===== src/rtl/gate_selftest_pkg.sv =====
// Shared types and constants for the gate self-test block: FSM states,
// vector count and reference truth tables indexed by {a,b}.
package gate_tb_pkg;

  typedef enum logic [1:0] {
    IDLE   = 2'd0,
    HOLD   = 2'd1,
    FINISH = 2'd2
  } state_t;

  localparam int NVEC = 4;
  localparam logic [1:0] LAST_VEC = 2'(NVEC - 1);

  localparam logic [3:0] TT_AND  = 4'b1000;
  localparam logic [3:0] TT_OR   = 4'b1110;
  localparam logic [3:0] TT_XOR  = 4'b0110;
  localparam logic [3:0] TT_NAND = 4'b0111;

endpackage


===== src/rtl/gate_selftest_if.sv =====
// Signal bundle between the self-test engine (master) and its environment
// (slave: start request, gate response y, result observation).
interface gate_selftest_if;
  import gate_tb_pkg::*;

  // start is level-sampled; it is only accepted on an edge where the engine
  // is idle, so no ready signal exists -- busy/done report progress instead.
  logic       start;
  logic       a;
  logic       b;
  logic       y;
  logic       busy;
  logic       done;
  logic       pass;
  logic [2:0] err_cnt;
  logic [1:0] fail_vec;
  logic       fail_valid;
  state_t     dbg_state;

  modport master (
    input  start, y,
    output a, b, busy, done, pass, err_cnt, fail_vec, fail_valid, dbg_state
  );

  modport slave (
    output start, y,
    input  a, b, busy, done, pass, err_cnt, fail_vec, fail_valid, dbg_state
  );

endinterface


===== src/rtl/gate_selftest_hold_timer.sv =====
// Per-vector settle counter: loads a value, counts down to zero and holds
// there, flagging zero so the engine knows when to sample the gate.
module hold_timer (
  input  logic       clk,
  input  logic       rst,
  input  logic       load_i,
  input  logic [3:0] load_val_i,
  output logic       zero_o
);

  logic [3:0] cnt_q;
  logic [3:0] cnt_d;

  always_comb begin
    cnt_d = cnt_q;
    if (load_i) begin
      cnt_d = load_val_i;
    end else if (cnt_q != 4'd0) begin
      cnt_d = cnt_q - 4'd1;
    end
  end

  always_ff @(posedge clk or posedge rst) begin
    if (rst) begin
      cnt_q <= 4'd0;
    end else begin
      cnt_q <= cnt_d;
    end
  end

  assign zero_o = (cnt_q == 4'd0);

endmodule


===== src/rtl/gate_selftest.sv =====
// Gate self-test engine: steps {a,b} through 00..11, holds each vector
// SETTLE+1 cycles, compares y to EXP_TT and reports pass/error statistics.
module gate_selftest
  import gate_tb_pkg::*;
#(
  parameter logic [3:0]  EXP_TT = TT_AND,
  parameter int unsigned SETTLE = 2
) (
  input  logic            clk,
  input  logic            rst,
  gate_selftest_if.master bus
);

  localparam logic [3:0] SETTLE_V = 4'(SETTLE);

  state_t     state_q, state_d;
  logic [1:0] k_q, k_d;
  logic       a_q, a_d;
  logic       b_q, b_d;
  logic       busy_q, busy_d;
  logic       done_q, done_d;
  logic       pass_q, pass_d;
  logic [2:0] err_q, err_d;
  logic [1:0] fvec_q, fvec_d;
  logic       fv_q, fv_d;

  logic       load;
  logic       zero;
  logic       mism;
  logic [2:0] err_next;

  hold_timer u_hold_timer (
    .clk        (clk),
    .rst        (rst),
    .load_i     (load),
    .load_val_i (SETTLE_V),
    .zero_o     (zero)
  );

  assign mism     = (bus.y != EXP_TT[k_q]);
  assign err_next = err_q + {2'b00, mism};

  always_comb begin
    state_d = state_q;
    k_d     = k_q;
    a_d     = a_q;
    b_d     = b_q;
    busy_d  = busy_q;
    done_d  = 1'b0;
    pass_d  = pass_q;
    err_d   = err_q;
    fvec_d  = fvec_q;
    fv_d    = fv_q;
    load    = 1'b0;

    unique case (state_q)
      IDLE: begin
        if (bus.start) begin
          state_d    = HOLD;
          k_d        = 2'd0;
          {a_d, b_d} = 2'b00;
          busy_d     = 1'b1;
          pass_d     = 1'b0;
          err_d      = 3'd0;
          fvec_d     = 2'b00;
          fv_d       = 1'b0;
          load       = 1'b1;
        end
      end
      HOLD: begin
        if (zero) begin
          err_d = err_next;
          if (mism && !fv_q) begin
            fv_d   = 1'b1;
            fvec_d = k_q;
          end
          // The sampling edge of the last vector also publishes the verdict,
          // so pass must see this edge's mismatch via err_next.
          if (k_q == LAST_VEC) begin
            state_d    = FINISH;
            {a_d, b_d} = 2'b00;
            busy_d     = 1'b0;
            done_d     = 1'b1;
            pass_d     = (err_next == 3'd0);
          end else begin
            k_d        = k_q + 2'd1;
            {a_d, b_d} = k_q + 2'd1;
            load       = 1'b1;
          end
        end
      end
      FINISH: begin
        state_d = IDLE;
      end
      default: begin
        state_d = IDLE;
      end
    endcase
  end

  always_ff @(posedge clk or posedge rst) begin
    if (rst) begin
      state_q <= IDLE;
      k_q     <= 2'd0;
      a_q     <= 1'b0;
      b_q     <= 1'b0;
      busy_q  <= 1'b0;
      done_q  <= 1'b0;
      pass_q  <= 1'b0;
      err_q   <= 3'd0;
      fvec_q  <= 2'b00;
      fv_q    <= 1'b0;
    end else begin
      state_q <= state_d;
      k_q     <= k_d;
      a_q     <= a_d;
      b_q     <= b_d;
      busy_q  <= busy_d;
      done_q  <= done_d;
      pass_q  <= pass_d;
      err_q   <= err_d;
      fvec_q  <= fvec_d;
      fv_q    <= fv_d;
    end
  end

  assign bus.a          = a_q;
  assign bus.b          = b_q;
  assign bus.busy       = busy_q;
  assign bus.done       = done_q;
  assign bus.pass       = pass_q;
  assign bus.err_cnt    = err_q;
  assign bus.fail_vec   = fvec_q;
  assign bus.fail_valid = fv_q;
  assign bus.dbg_state  = state_q;

endmodule


===== src/flat_wrapper.sv =====
// flat-port wrapper written by rule: the top's interface ports become plain ports
module gate_selftest_flat import gate_tb_pkg::*;
#(
  parameter logic [3:0]  EXP_TT = TT_AND,
  parameter int unsigned SETTLE = 2
)
  (clk, rst, bus_start, bus_y, bus_a, bus_b, bus_busy, bus_done, bus_pass, bus_err_cnt, bus_fail_vec, bus_fail_valid, bus_dbg_state);
  gate_selftest_if bus_i ();
  input  logic clk;
  input  logic rst;
  input wire logic [$bits(bus_i.start)-1:0] bus_start;
  input wire logic [$bits(bus_i.y)-1:0] bus_y;
  output wire logic [$bits(bus_i.a)-1:0] bus_a;
  output wire logic [$bits(bus_i.b)-1:0] bus_b;
  output wire logic [$bits(bus_i.busy)-1:0] bus_busy;
  output wire logic [$bits(bus_i.done)-1:0] bus_done;
  output wire logic [$bits(bus_i.pass)-1:0] bus_pass;
  output wire logic [$bits(bus_i.err_cnt)-1:0] bus_err_cnt;
  output wire logic [$bits(bus_i.fail_vec)-1:0] bus_fail_vec;
  output wire logic [$bits(bus_i.fail_valid)-1:0] bus_fail_valid;
  output wire logic [$bits(bus_i.dbg_state)-1:0] bus_dbg_state;
  assign bus_i.start = bus_start;
  assign bus_i.y = bus_y;
  assign bus_a = bus_i.a;
  assign bus_b = bus_i.b;
  assign bus_busy = bus_i.busy;
  assign bus_done = bus_i.done;
  assign bus_pass = bus_i.pass;
  assign bus_err_cnt = bus_i.err_cnt;
  assign bus_fail_vec = bus_i.fail_vec;
  assign bus_fail_valid = bus_i.fail_valid;
  assign bus_dbg_state = bus_i.dbg_state;
  gate_selftest #(.EXP_TT(EXP_TT), .SETTLE(SETTLE)) u_core (.clk(clk), .rst(rst), .bus(bus_i));
endmodule

===== config.mk =====
export PLATFORM = ihp-sg13g2
export DESIGN_NAME = gate_selftest_flat
export DESIGN_NICKNAME = d
export VERILOG_FILES = /design/src/rtl/gate_selftest_pkg.sv /design/src/rtl/gate_selftest_if.sv /design/src/rtl/gate_selftest_hold_timer.sv /design/src/rtl/gate_selftest.sv /design/src/flat_wrapper.sv
export SDC_FILE = /design/constraint.sdc
export NUM_CORES = 1
export LEC_CHECK = 0
export BUFFER_PORTS_ARGS = -buffer_cell sg13g2_buf_2
export CORE_MARGIN = 20
export CORE_UTILIZATION = 30
export CTS_CLUSTER_SIZE = 5
export DETAILED_ROUTE_END_ITERATION = 10
export GPL_TIMING_DRIVEN = 0
export SETUP_SLACK_MARGIN = 0.02
export SLEW_MARGIN = 20
export SYNTH_ARGS = -nofsm -noshare
export SYNTH_HDL_FRONTEND = slang
export SYNTH_SLANG_ARGS = --single-unit

===== constraint.sdc =====
create_clock -name clk -period 1.2 [get_ports clk]
set_input_delay 0 -clock clk [delete_from_list [all_inputs] [get_ports clk]]
set_output_delay 0 -clock clk [all_outputs]
set_load 0.02 [all_outputs]

* Word-level counts from Yosys, hierarchy flattened
Cells that the tools add are included.
Storage, ports and cells: register bits 19, input bits 4, logic and storage cells 78
Cells by class: $add $sub $neg 3, magnitude comparators 1, eq/ne operators 8, multiplexer cells 42, reductions and logical operators 13
Operators by type and width (count):
- 1-bit 2-to-1 mux | 19
- 2-bit 2-to-1 mux | 8
- 1-bit one-hot mux with 2 select lines | 6
- 2-bit one-hot mux with 2 select lines | 3
- 4-bit AND reduction | 3
- 4-bit 2-to-1 mux | 2
- 3-bit 2-to-1 mux | 2
- 2-bit inequality test, second input constant | 3
- 3-bit one-hot mux with 2 select lines | 1
- 3-bit AND reduction | 2
- 4-bit zero test | 1
- 2-bit by 1-bit inequality test with 1-bit output, second input constant | 2
- 2-bit nonzero test | 2
- 4-bit nonzero test | 1
- 4-bit by 1-bit subtractor with 4-bit output, second input constant | 1
- 3-bit by 1-bit adder with 3-bit output | 1
- 3-bit zero test | 1
- 2-bit by 3-bit less-than comparator with 1-bit output, second input constant | 1
- 2-bit by 1-bit adder with 2-bit output, second input constant | 1
- 1-bit binary-select mux with 2-bit select | 1
- 2-bit by 1-bit == test with 1-bit output, second input constant | 1
- 2-bit == test, second input constant | 1
- 2-bit zero test | 1
- 1-bit logical AND | 1
- 2 further kinds | 2

* Longest topological paths before layout
Gate-level depths: netlist of the first run.
word-level depth 8, depth in mapped cells 6, depth with buffers taken out 5

* Hierarchy
A second synthesis of the first run with hierarchy kept.
Second synthesis, totals: cells, all modules 114, area total of the unflattened synthesis 1886.9 µm²
By module, submodules not included:
- gate_selftest | times used 1, cells an instance 93, area an instance 1520.4 µm²
- hold_timer | times used 1, cells an instance 21, area an instance 366.5 µm²

* Worst setup path after synthesis of the first run
Ideal clock, no wire load.
path type flip-flop to flip-flop, start point register u_core.u_hold_timer.cnt_q[1], end point register u_core.err_q[0] (netlist: u_core.bus.err_cnt[0]), library setup time 0.118 ns, arrival 0.903 ns, data required time 1.082 ns, setup slack 0.180 ns, stages on the path, launching flop included 6, path buffers 1, cells stage by stage dfrbpq_1 > nor4_2 > nand2_2 > buf_4 > o21ai_1 > a21o_1
Between the ends: longest elaborated chain between the ends 3
RTL lines:
- start, declared | line gate_selftest_hold_timer.sv:11 | logic [3:0] cnt_q;
- start signal, assigned | line gate_selftest_hold_timer.sv:27 | cnt_q <= cnt_d;
- 4-bit zero test | line gate_selftest_hold_timer.sv:31 | assign zero_o = (cnt_q == 4'd0);
- 2-bit inequality test (no source line)
- 3-bit AND reduction (no source line)
- end signal, assigned | line gate_selftest.sv:121 | err_q <= err_d;
- end, declared | line gate_selftest.sv:23 | logic [2:0] err_q, err_d;
Every way passes these cells. A chain may end at the register's enable or synchronous reset.

* Final worst setup path of the first run
start point register u_core.k_q[0], end point register u_core.err_q[2] (netlist: u_core.bus.err_cnt[2])
Between the ends: longest elaborated chain between the ends 6
RTL lines:
- start, declared | line gate_selftest.sv:17 | logic [1:0] k_q, k_d;
- start signal, assigned | line gate_selftest.sv:115 | k_q <= k_d;
- 1-bit binary-select mux with 2-bit select | line gate_selftest.sv:40 | assign mism = (bus.y != EXP_TT[k_q]);
- 1-bit 2-to-1 mux (implied by the code) | line gate_selftest.sv:40
- 1-bit inequality test | line gate_selftest.sv:40
- 3-bit by 1-bit adder with 3-bit output | line gate_selftest.sv:41 | assign err_next = err_q + {2'b00, mism};
- 3-bit 2-to-1 mux | line gate_selftest.sv:71 | if (zero) begin
- 3-bit one-hot mux with 2 select lines | line gate_selftest.sv:56 | unique case (state_q)
Every way passes these cells. The select of a mux whose other input is x is not followed.

==> key figures, run 1 <==
Min path
  – Hold Path Class: in2reg
  – Hold path start: bus_start

Routing
  – DRT iter0 DRCs: 80
  – Vias post-DR: 695
  – Wire length on Metal2: 1.74 mm
  – Pre-antenna DRT Iters: 4
  – WL Metal4: 42 µm
  – Final wirelength: 3.03 mm
  – Antenna viol nets, final: 0
  – Drt via density: 5.84
  – WL/cell: 25.5 µm
  – WL Metal3: 1.25 mm
  – DRC Markers: 0

Setup path
  – CP bufs+invs: 0
  – R2r setup slk: 0.11 ns
  – Crit-path cells: nand2_2 > xnor2_1 > nand3_1 > xor2_1 > o21ai_1
  – Critical path's largest stage delay: 0.27 ns
  – Crit path arrival time: 1.15 ns
  – Peak fanout along the critical path: 7
  – Worst endpoint required time: 1.26 ns
  – Crit start category: register
  – CP max stage cell: dfrbpq_1
  – Critical Setup Path Class: reg2reg
  – CP delay by family, top: XOR/XNOR gates
  – Crit path from: u_core.k_q[0]$_DFFE_PP0P_
  – Worst r2r src: u_core.k_q[0]$_DFFE_PP0P_
  – Worst setup EP type: register

Placement
  – Placed cell count: 108
  – HPWL after detailed placement: 2.19 mm
  – Buffers on Ports: 16
  – Place WS: -0.0967 ns
  – GPL Wtd Cong: 0.471

GRT
  – GRT busiest layer: Metal2
  – Total GRT Usage: 3.58%
  – Metal2 GRT Util: 9.87%
  – Metal3 GRT Util: 5.09%
  – Routing usage on Metal4: 0%
  – GRT overflow: 0
  – First-pass GRT wire length: 4.76 mm
  – Number of global-route vias before repair: 742
  – Antenna violations before repair: 0
  – Pin count of the biggest net entering global routing: 9

Logic synthesis
  – Mean Syn Cell Area: 18.2 µm²
  – Post-Synthesis Cell Area: 1590 µm²
  – Sequential share of the synthesized area: 58.7%
  – Yosys reg bits: 19
  – Synth warn: 1
  – Synth cell types: 23
  – Synth Instances: 87
  – Syn Nets: 91

Timing
  – Final Setup Violations: 0
  – Final period utilization: 91.0%
  – Max-fanout violation count: 0
  – Final min period: 1.09 ns
  – Final Max Slew Viols: 0
  – Headroom to the max-slew limit: 90.5%
  – Fmax: 0.916 GHz
  – Fin Setup TNS: 0 ns
  – Final worst setup slack: 0.108 ns
  – Worst-Margin Slew: 0.239 ns
  – Worst Hold Slack: 0.103 ns
  – Final hold vios: 0
  – RSZ-0062 raised after global routing: no
  – Clk_skew: 0.00446 ns

Pwr
  – P per Cell Area: 1200 nW/µm²
  – P_leak: 195 nW
  – Final total power: 0.00228 W
  – Max VDD drop: 4.34 mV

Floorplanning
  – Site Rows: 18
  – Die Y: 113 µm
  – Core ar.: 4930 µm²
  – Tapcell Cnt: 0
  – DIE WIDTH: 113 µm
  – Die Area: 12700 µm²
  – Initial core utilization: 32.2%
  – Ports: 17

Finish
  – ANT cells: 0
  – Share of cells above drive strength 1: 22.7%
  – Nets: 124
  – Most frequent cells in the layout: dfrbpq_1, buf_2, o21ai_1, buf_1, nor3_1
  – Area growth, synth to finish: 19.2%
  – Most common cell after layout, fill and taps aside: dfrbpq_1
  – Fill cells: 330
  – Non-Filler Instances: 119

Job
  – Max_cap viols: 0

Clock tree
  – Total CTS buffers: 5
  – CTS Sinks: 19
  – Clock transition at path regs: 0.04 ns
  – Hold_buf cts: 0
  – CTS max path bufs: 2
  – Root Buffer: buf_4
  – Clk Latency, worst-skew pair: 0.19 ns
  – CTS tree: built
  – CTS H-tree depth: 2

Run status
  – Status: finished, final reports clean
metal layers:
layer / up-vias / share of wire [%]
Metal1: 387 / -
Metal2: 296 / 57
Metal3: 12 / 41
Metal4: 0 / 1.4
Metal5: - / 0
metrics by stage:
step / area (µm²) / util (%)
4_1_cts: 1870 / 38.0
5_1_grt: 1890 / 38.3
3_3_place_gp: 1730 / 35.1
3_5_place_dp: 1770 / 35.8
6_report: 1890 / 38.3
2_1_floorplan: 1590 / -
flip-flops by register name, summed over array words and instances (netlist names):
name,count
u_core.u_hold_timer.cnt_q,4
u_core.bus.err_cnt,3
u_core.bus.dbg_state,2
u_core.bus.fail_vec,2
u_core.k_q,2
u_core.bus.a,1
u_core.bus.b,1
u_core.bus.busy,1
u_core.bus.done,1
u_core.bus.fail_valid,1
u_core.bus.pass,1
cell usage after synthesis:
| cell type | count | share of area [%] |
|---|---|---|
| dfrbpq_1 | 19 | 59 |
| o21ai_1 | 12 | 6.9 |
| nor3_1 | 7 | 4.0 |
| nor2_1 | 6 | 2.7 |
| a21o_1 | 5 | 4.0 |
| a21oi_1 | 5 | 2.9 |
| inv_1 | 5 | 1.7 |
| nand3_1 | 5 | 2.9 |
| nand2_1 | 4 | 1.8 |
| nor2b_1 | 3 | 1.7 |
| nand2b_1 | 2 | 1.1 |
| xnor2_1 | 2 | 1.8 |
| xor2_1 | 2 | 1.8 |
| a221oi_1 | 1 | 0.92 |
| and2_1 | 1 | 0.57 |
| and4_1 | 1 | 0.92 |
| buf_1 | 1 | 0.46 |
| buf_4 | 1 | 0.92 |
| nand2_2 | 1 | 0.69 |
| nand3b_1 | 1 | 0.80 |
| nor4_1 | 1 | 0.69 |
| nor4_2 | 1 | 1.4 |
| or2_1 | 1 | 0.57 |
repair_timing:
item / in CTS / in global routing
gates resized for setup: 0 / 3
hold endpoints to repair: 0 / 0
endpoints found under the setup margin: 6 / 6
pin swaps: 2 / 2
setup buffers: 4 / 1
worst paths after layout:
kind | endpoint | cells past startpoint
hold reg to reg | u_core.u_hold_timer.cnt_q[3]$_DFFE_PP0P_ | 2
setup reg to reg | u_core.bus.err_cnt[2]$_DFFE_PP0P_ | 5
hold / removal | u_core.k_q[1]$_DFFE_PP0P_ | 4
setup / recovery | u_core.bus.err_cnt[2]$_DFFE_PP0P_ | 5
max in group asynchronous | u_core.bus.busy$_DFFE_PP0P_ | 4
min in group asynchronous | u_core.k_q[0]$_DFFE_PP0P_ | 3
report_power, final:
part           switching, W  internal [W]
sequential         0.000142       0.00116
clock              0.000141      0.000155
combinational      0.000381      0.000298
total              0.000664       0.00161
worst register-to-register path: cells and delay by family (launching register included):
kind             cells  stage delay [ns]
XOR/XNOR             2             0.33
AO/OA/AOI/OAI        1             0.08
flip-flops           1             0.27
AND/OR/NAND/NOR      2             0.28
cells by family (layout without fill, tap and decap cells):
logic type / after synthesis / in the layout / share of synthesized area (%)
and+or+nand+nor: 34 / 34 / 19.9
xor gates and xnor gates: 4 / 4 / 3.66
DFF: 19 / 19 / 58.7
buffers and inverters: 7 / 39 / 3.09
AOI/OAI and AO/OA: 23 / 23 / 14.6
cell type report:
cell class | instances | area [µm²] | share of cell area [%]
repair buffers | 26 | 220 | 11.6
clock buffers | 5 | 72.6 | 3.84
inverters | 5 | 27.2 | 1.44
flip-flops and latches | 19 | 931 | 49.2
multi-input cells | 61 | 613 | 32.4
clock inverters | 1 | 5.44 | 0.288
plain buffers | 2 | 21.8 | 1.15
Power figures use the tool's default switching activity.
==> run 2: changes to the inputs <==
CORE_ASPECT_RATIO = 1.5   (was unset)
SYNTH_HIERARCHICAL = 1   (was unset)
==> key figures, run 2 <==
Finish
  – Most common cell after layout, fill and taps aside: buf_1 (was dfrbpq_1)
  – Largest Register: u_core/u_hold_timer/cnt_q (was u_core.u_hold_timer.cnt_q)
  – Flip-flop count of the largest register after layout: 4 (unchanged)
  – Post-route cell area: 2450 µm² (was 1890 µm²)
  – ANT cells: 0 (unchanged)
  – Area growth, synth to finish: 30.0% (was 19.2%)
  – Nets: 178 (was 124)
  – Most frequent cells in the layout: buf_1, buf_2, dfrbpq_1, nand2_1, o21ai_1 (was dfrbpq_1, buf_2, o21ai_1, buf_1, nor3_1)
  – Share of cells above drive strength 1: 24.9% (was 22.7%)

Timing
  – Headroom to the max-slew limit: 89.9% (was 90.5%)
  – Fin Setup TNS: -0.00315 ns (was 0 ns)
  – Worst-Margin Slew: 0.252 ns (was 0.239 ns)
  – Final period utilization: 100% (was 91.0%)
  – Final hold vios: 0 (unchanged)
  – Worst Hold Slack: 0.0447 ns (was 0.103 ns)
  – Clk_skew: 0.00546 ns (was 0.00446 ns)
  – Final Setup Violations: 1 (was 0)
  – Fmax: 0.831 GHz (was 0.916 GHz)
  – Final worst setup slack: -0.00315 ns (was 0.108 ns)
  – Final Max Slew Viols: 0 (unchanged)
  – Max-fanout violation count: 0 (unchanged)
  – RSZ-0062 raised after global routing: yes (was no)
  – Final min period: 1.20 ns (was 1.09 ns)

Routing
  – Wire length on Metal2: 2.22 mm (was 1.74 mm)
  – Drt via density: 5.66 (was 5.84)
  – Pre-antenna DRT Iters: 4 (unchanged)
  – Antenna viol nets, final: 0 (unchanged)
  – WL/cell: 21.9 µm (was 25.5 µm)
  – DRT iter0 DRCs: 60 (was 80)
  – DRC Markers: 0 (unchanged)
  – WL Metal4: 97 µm (was 42 µm)
  – WL Metal3: 1.47 mm (was 1.25 mm)
  – Final wirelength: 3.78 mm (was 3.03 mm)
  – Vias post-DR: 979 (was 695)

Logic synthesis
  – Area leader, netlist: dfrbpq_1 (unchanged)
  – Post-Synthesis Cell Area: 1890 µm² (was 1590 µm²)
  – Synth warn: 5 (was 1)
  – Most frequent cell after synthesis: dfrbpq_1 (unchanged)
  – Mean Syn Cell Area: 16.6 µm² (was 18.2 µm²)
  – Synth area leaders: dfrbpq_1, o21ai_1, nand2_1 (was dfrbpq_1, o21ai_1, a21o_1)
  – Yosys reg bits: 19 (unchanged)
  – Synth cell types: 28 (was 23)
  – Sequential share of the synthesized area: 49.3% (was 58.7%)
  – Synth cell count leaders: dfrbpq_1, nand2_1, o21ai_1 (was dfrbpq_1, o21ai_1, nor3_1, nor2_1)
  – Yosys top cell area share: 49.3% (was 58.7%)
  – Post-synth top flop: dfrbpq_1 (unchanged)
  – Synth Instances: 114 (was 87)

Pwr
  – P per Cell Area: 1290 nW/µm² (was 1200 nW/µm²)
  – Max VDD drop: 5.64 mV (was 4.34 mV)
  – P_leak: 222 nW (was 195 nW)

Clock tree
  – Clk Latency, worst-skew pair: 0.19 ns (about the same)
  – CTS tree: built (unchanged)
  – Root Buffer: buf_4 (unchanged)
  – CTS max path bufs: 2 (unchanged)
  – Hold_buf cts: 0 (unchanged)
  – CTS Sinks: 19 (unchanged)
  – Clock transition at path regs: 0.04 ns (about the same)
  – Total CTS buffers: 5 (unchanged)
  – CTS H-tree depth: 2 (unchanged)

Floorplanning
  – Core ar.: 5840 µm² (was 4930 µm²)
  – Initial core utilization: 32.3% (was 32.2%)
  – Die Y: 137 µm (was 113 µm)
  – DIE WIDTH: 105 µm (was 113 µm)
  – Ports: 17 (unchanged)
  – Tapcell Cnt: 0 (unchanged)
  – Die Area: 14400 µm² (was 12700 µm²)
  – Site Rows: 24 (was 18)

Placement
  – HPWL after detailed placement: 2.72 mm (was 2.19 mm)
  – DP Area: 2110 µm² (was 1770 µm²)
  – GPL Wtd Cong: 0.486 (was 0.471)
  – Buffers on Ports: 16 (unchanged)

GRT
  – First-pass GRT wire length: 6.06 mm (was 4.76 mm)
  – GRT overflow: 0 (unchanged)
  – Antenna violations before repair: 0 (unchanged)
  – Total GRT Usage: 3.86% (was 3.58%)
  – Number of global-route vias before repair: 1000 (was 742)
  – Pin count of the biggest net entering global routing: 9 (unchanged)

Setup path
  – CP max stage cell: mux2_1 (was dfrbpq_1)
  – Critical path's largest stage delay: 0.20 ns (was 0.27 ns)
  – Worst setup EP type: register (unchanged)
  – Critical Setup Path Class: reg2reg (unchanged)
  – Crit start category: register (unchanged)
  – Worst endpoint required time: 1.27 ns (was 1.26 ns)
  – Crit-path cells: nor3_2 > nor2b_2 > nand2_2 > a21o_1 > buf_8 > a21oi_2 > mux2_1 (was nand2_2 > xnor2_1 > nand3_1 > xor2_1 > o21ai_1)
  – Peak fanout along the critical path: 7 (unchanged)
  – Crit path arrival time: 1.28 ns (was 1.15 ns)

Job
  – Max_cap viols: 0 (unchanged)

Run status
  – Status: complete, but fails checks (was finished, final reports clean)
  – Failing checks: negative setup slack

Min path
  – Hold Path Class: in2reg (unchanged)
## run 2: cell type report
type | count | area, µm²
Clock inverter | 1 | 5.44
Clock buffer | 5 | 72.6
Timing Repair Buffer | 52 | 439
Fill cell | 372 | 3380
Sequential cell | 19 | 938
Buffer | 3 | 76.2
Tie cell | 4 | 29.0
Inverter | 7 | 38.1
Multi-Input combinational cell | 82 | 855
## run 2: where the power goes
| part | internal, W | switching, W |
|---|---|---|
| combinational | 0.000755 | 0.000726 |
| sequential | 0.00122 | 0.000148 |
| clock | 0.000156 | 0.000147 |
## run 2: what timing repair did
| item | 4_1_cts | 5_1_grt |
|---|---|---|
| pin swaps | 4 | 6 |
| hold endpoints to repair | 0 | 0 |
| gates resized for setup | 12 | 4 |
| setup buffers | 27 | 7 |
| gates cloned | 0 | 0 |
| setup endpoints to repair | 13 | 11 |
## run 2: cell families (layout without fill, tap and decap cells)
| kind of cell | Yosys count | count (layout) | synth area share (%) |
|---|---|---|---|
| compound gates | 24 | 24 | 12.7 |
| other cells | 2 | 4 | 0.769 |
| xor+xnor | 3 | 3 | 2.31 |
| mux | 3 | 3 | 2.88 |
| simple gates | 52 | 52 | 25.5 |
| buf+inv | 11 | 68 | 6.54 |
| flops | 19 | 19 | 49.3 |
## run 2: worst max-delay path: cells and delay by family (launching register included)
kind                   cells  cell delay [ns]
and+or+nand+nor            3             0.31
AOI/OAI and AO/OA          2             0.30
muxes                      1             0.20
DFF                        1             0.19
buffers and inverters      1             0.10
## run 2: worst paths after layout
path | slack (ns) | from | cells past startpoint | end
min | 0.04 | bus_start | 3 | u_core/bus.busy$_DFFE_PP0P_
max in group asynchronous | 0.87 | rst | 3 | u_core/bus.fail_vec[1]$_DFFE_PP0P_
min reg2reg | 0.28 | u_core/bus.b$_DFFE_PP0P_ | 2 | u_core/bus.b$_DFFE_PP0P_
max | -0.003 | u_core/u_hold_timer/cnt_q[1]$_DFFE_PP0P_ | 7 | u_core/u_hold_timer/cnt_q[2]$_DFFE_PP0P_
max reg2reg | -0.003 | u_core/u_hold_timer/cnt_q[1]$_DFFE_PP0P_ | 7 | u_core/u_hold_timer/cnt_q[2]$_DFFE_PP0P_
min in group asynchronous | 0.09 | rst | 2 | u_core/u_hold_timer/cnt_q[3]$_DFFE_PP0P_
## run 2: through the flow
step | cells | total power [W] | worst slack, ns | util [%]
detailed placement | 138 | 0.00252 | -0.226 | 36.1
CTS | 169 | 0.00309 | -0.00513 | 41.3
global route | 173 | 0.00335 | -0.0598 | 42.0
finish | 173 | 0.00315 | -0.00315 | 42.0
floorplan | 116 | 0.00217 | 0.0473 | -
global placement | 132 | 0.00244 | -0.0777 | 35.4
## run 2: layer usage
| layer | share of wire (%) | global-route usage (%) |
|---|---|---|
| Metal3 | 39 | 5.68 |
| Metal4 | 2.6 | 0 |
| Metal5 | 0 | 0 |
| Metal2 | 59 | 10.3 |
==> run 3: changes to the inputs <==
clock period = 1.5 ns   (was 1.2 ns; I/O delays follow)
==> key figures, run 3 (synthesis results as in run 2) <==
Clock tree
  – Clock transition at path regs: 0.04 ns (about the same)
  – CTS tree: built (unchanged)
  – CTS max path bufs: 2 (unchanged)
  – CTS Sinks: 19 (unchanged)
  – Root Buffer: buf_4 (unchanged)
  – CTS H-tree depth: 2 (unchanged)
  – Clk Latency, worst-skew pair: 0.19 ns (about the same)
  – Hold_buf cts: 0 (unchanged)
  – Total CTS buffers: 5 (unchanged)

Routing
  – Drt via density: 5.96 (was 5.66)
  – WL Metal4: 35 µm (was 97 µm)
  – WL/cell: 22.8 µm (was 21.9 µm)
  – Vias post-DR: 888 (was 979)
  – DRC Markers: 0 (unchanged)
  – Final wirelength: 3.39 mm (was 3.78 mm)
  – Wire length on Metal2: 2.07 mm (was 2.22 mm)
  – Antenna viol nets, final: 0 (unchanged)
  – DRT iter0 DRCs: 55 (was 60)
  – WL Metal3: 1.29 mm (was 1.47 mm)
  – Pre-antenna DRT Iters: 4 (unchanged)

Pwr
  – Clock Power Share: 10.5% (was 9.6%)
  – P_leak: 233 nW (was 222 nW)
  – Comb power frac: 41.2% (was 47.0%)
  – Final total power: 0.00226 W (was 0.00315 W)
  – Pint: 0.00154 W (was 0.00213 W)
  – P per Cell Area: 1020 nW/µm² (was 1290 nW/µm²)
  – Switching pwr: 0.000724 W (was 0.00102 W)
  – Sequential power share: 48.2% (was 43.5%)
  – Max VDD drop: 8.22 mV (was 5.64 mV)
  – Switch share: 32.0% (was 32.4%)

Placement
  – Placed cell count: 138 (unchanged)
  – DP Area: 2090 µm² (was 2110 µm²)
  – GPL Wtd Cong: 0.473 (was 0.486)
  – HPWL after detailed placement: 2.61 mm (was 2.72 mm)
  – Place WS: -0.123 ns (was -0.226 ns)
  – Buffers on Ports: 16 (unchanged)

Floorplanning
  – Core ar.: 5840 µm² (unchanged)
  – Initial core utilization: 32.3% (unchanged)
  – Tapcell Cnt: 0 (unchanged)
  – Die Area: 14400 µm² (unchanged)
  – DIE WIDTH: 105 µm (unchanged)
  – Die Y: 137 µm (unchanged)
  – Site Rows: 24 (unchanged)
  – Ports: 17 (unchanged)

Setup path
  – CP max stage cell: dfrbpq_1 (was mux2_1)
  – Peak fanout along the critical path: 8 (was 7)
  – Worst setup EP type: register (unchanged)
  – Crit path arrival time: 1.47 ns (was 1.28 ns)
  – CP dominant cell by count: buf_2
  – Critical Setup Path Class: reg2reg (unchanged)
  – Critical path's largest stage delay: 0.21 ns (was 0.20 ns)
  – Worst endpoint required time: 1.57 ns (was 1.27 ns)
  – Crit start category: register (unchanged)
  – Crit-path cells: nor3_1 > nor2b_2 > nand2_1 > a21o_1 > buf_2 > buf_2 > a21oi_2 > mux2_1 (was nor3_2 > nor2b_2 > nand2_2 > a21o_1 > buf_8 > a21oi_2 > mux2_1)

Finish
  – Largest Register: u_core/u_hold_timer/cnt_q (unchanged)
  – Most frequent cells in the layout: dfrbpq_1, buf_2, nand2_1, buf_1, o21ai_1 (was buf_1, buf_2, dfrbpq_1, nand2_1, o21ai_1)
  – Nets: 154 (was 178)
  – Flip-flop count of the largest register after layout: 4 (unchanged)
  – Post-route cell area: 2220 µm² (was 2450 µm²)
  – ANT cells: 0 (unchanged)
  – Share of cells above drive strength 1: 21.5% (was 24.9%)
  – Most common cell after layout, fill and taps aside: dfrbpq_1 (was buf_1)
  – Non-Filler Instances: 149 (was 173)
  – Area growth, synth to finish: 17.4% (was 30.0%)

GRT
  – Total GRT Usage: 3.42% (was 3.86%)
  – Number of global-route vias before repair: 836 (was 1000)
  – Antenna violations before repair: 0 (unchanged)
  – Pin count of the biggest net entering global routing: 9 (unchanged)
  – First-pass GRT wire length: 5.23 mm (was 6.06 mm)
  – GRT overflow: 0 (unchanged)

Timing
  – Headroom to the max-slew limit: 86.2% (was 89.9%)
  – RSZ-0062 raised after global routing: no (was yes)
  – Fmax: 0.716 GHz (was 0.831 GHz)
  – Worst-Margin Slew: 0.346 ns (was 0.252 ns)
  – Final Setup Violations: 0 (was 1)
  – Final worst setup slack: 0.104 ns (was -0.00315 ns)
  – Final min period: 1.40 ns (was 1.20 ns)
  – Clk_skew: 0.00208 ns (was 0.00546 ns)
  – Final period utilization: 93.1% (was 100%)
  – Final Max Slew Viols: 0 (unchanged)
  – Max-fanout violation count: 0 (unchanged)
  – Final hold vios: 0 (unchanged)

Min path
  – Hold Path Class: in2reg (unchanged)

Job
  – Max_cap viols: 0 (unchanged)

Run status
  – Status: finished, final reports clean (was complete, but fails checks)
## run 3: cell count changes in the layout (fill, tap and decap cells not counted), moves of 2 or more
cell      previous run  this run
dfrbpq_1            15        19
nor3_1               5         7
nor3_2               2         0
buf_4                7         5
buf_1               33        11
dfrbpq_2             4         0
## run 3: stage by stage
| step | hold slack, ns | TNS (ns) | util (%) |
|---|---|---|---|
| after floorplan | 0.130 | 0 | - |
| after global placement | 0.237 | 0 | 35.1 |
| after detailed placement | 0.236 | -0.417 | 35.8 |
| after CTS | 0.0355 | 0 | 37.3 |
| after global routing | 0.0433 | 0 | 38.0 |
| final | 0.0387 | 0 | 38.0 |
## run 3: power by group through the flow
stage	Clock, W	Combinational (W)	Sequential (W)
floorplan	0	0.000577	0.00114
global placement	0	0.000851	0.00109
detailed placement	0	0.000893	0.00110
CTS	0.000249	0.000908	0.00109
global route	0.000269	0.00102	0.00111
finish	0.000238	0.000932	0.00109
## run 3: critical path: cells and delay by family (launching register included)
kind,cells,cell delay (ns)
buffers and inverters,2,0.20
AOI/OAI and AO/OA,2,0.26
and+or+nand+nor,3,0.42
DFF,1,0.21
muxes,1,0.19
## run 3: area by class of cell
cell class | instances | area [µm²]
plain buffers | 4 | 85.3
repair buffers | 27 | 227
clock inverters | 1 | 5.44
clock buffers | 5 | 72.6
tie cells | 4 | 29.0
flip-flops and latches | 19 | 931
inverters | 7 | 38.1
fillers | 392 | 3620
multi-input cells | 82 | 827
## run 3: worst paths after layout
kind	slack (ns)	cells past startpoint	start	to
max in group asynchronous	0.94	4	rst	u_core/bus.pass$_DFFE_PP0P_
min in group asynchronous	0.09	2	rst	u_core/u_hold_timer/cnt_q[1]$_DFFE_PP0P_
worst max register to register	0.10	8	u_core/u_hold_timer/cnt_q[2]$_DFFE_PP0P_	u_core/u_hold_timer/cnt_q[2]$_DFFE_PP0P_
worst min-delay path	0.04	3	bus_start	u_core/bus.dbg_state[0]$_DFFE_PP0P_
worst max-delay path	0.10	8	u_core/u_hold_timer/cnt_q[2]$_DFFE_PP0P_	u_core/u_hold_timer/cnt_q[2]$_DFFE_PP0P_
worst min register to register	0.28	2	u_core/bus.b$_DFFE_PP0P_	u_core/bus.b$_DFFE_PP0P_
## run 3: per-layer routing
layer	track usage, %	share of wire (%)	vias up
Metal5	0	0	-
Metal4	0	1.0	0
Metal3	4.66	38	11
Metal2	9.58	61	402
Metal1	-	-	475
## run 3: what timing repair did
| action | 4_1_cts | 5_1_grt |
|---|---|---|
| setup buffers | 0 | 5 |
| endpoints found under the setup margin | 4 | 6 |
| resized for setup | 2 | 1 |
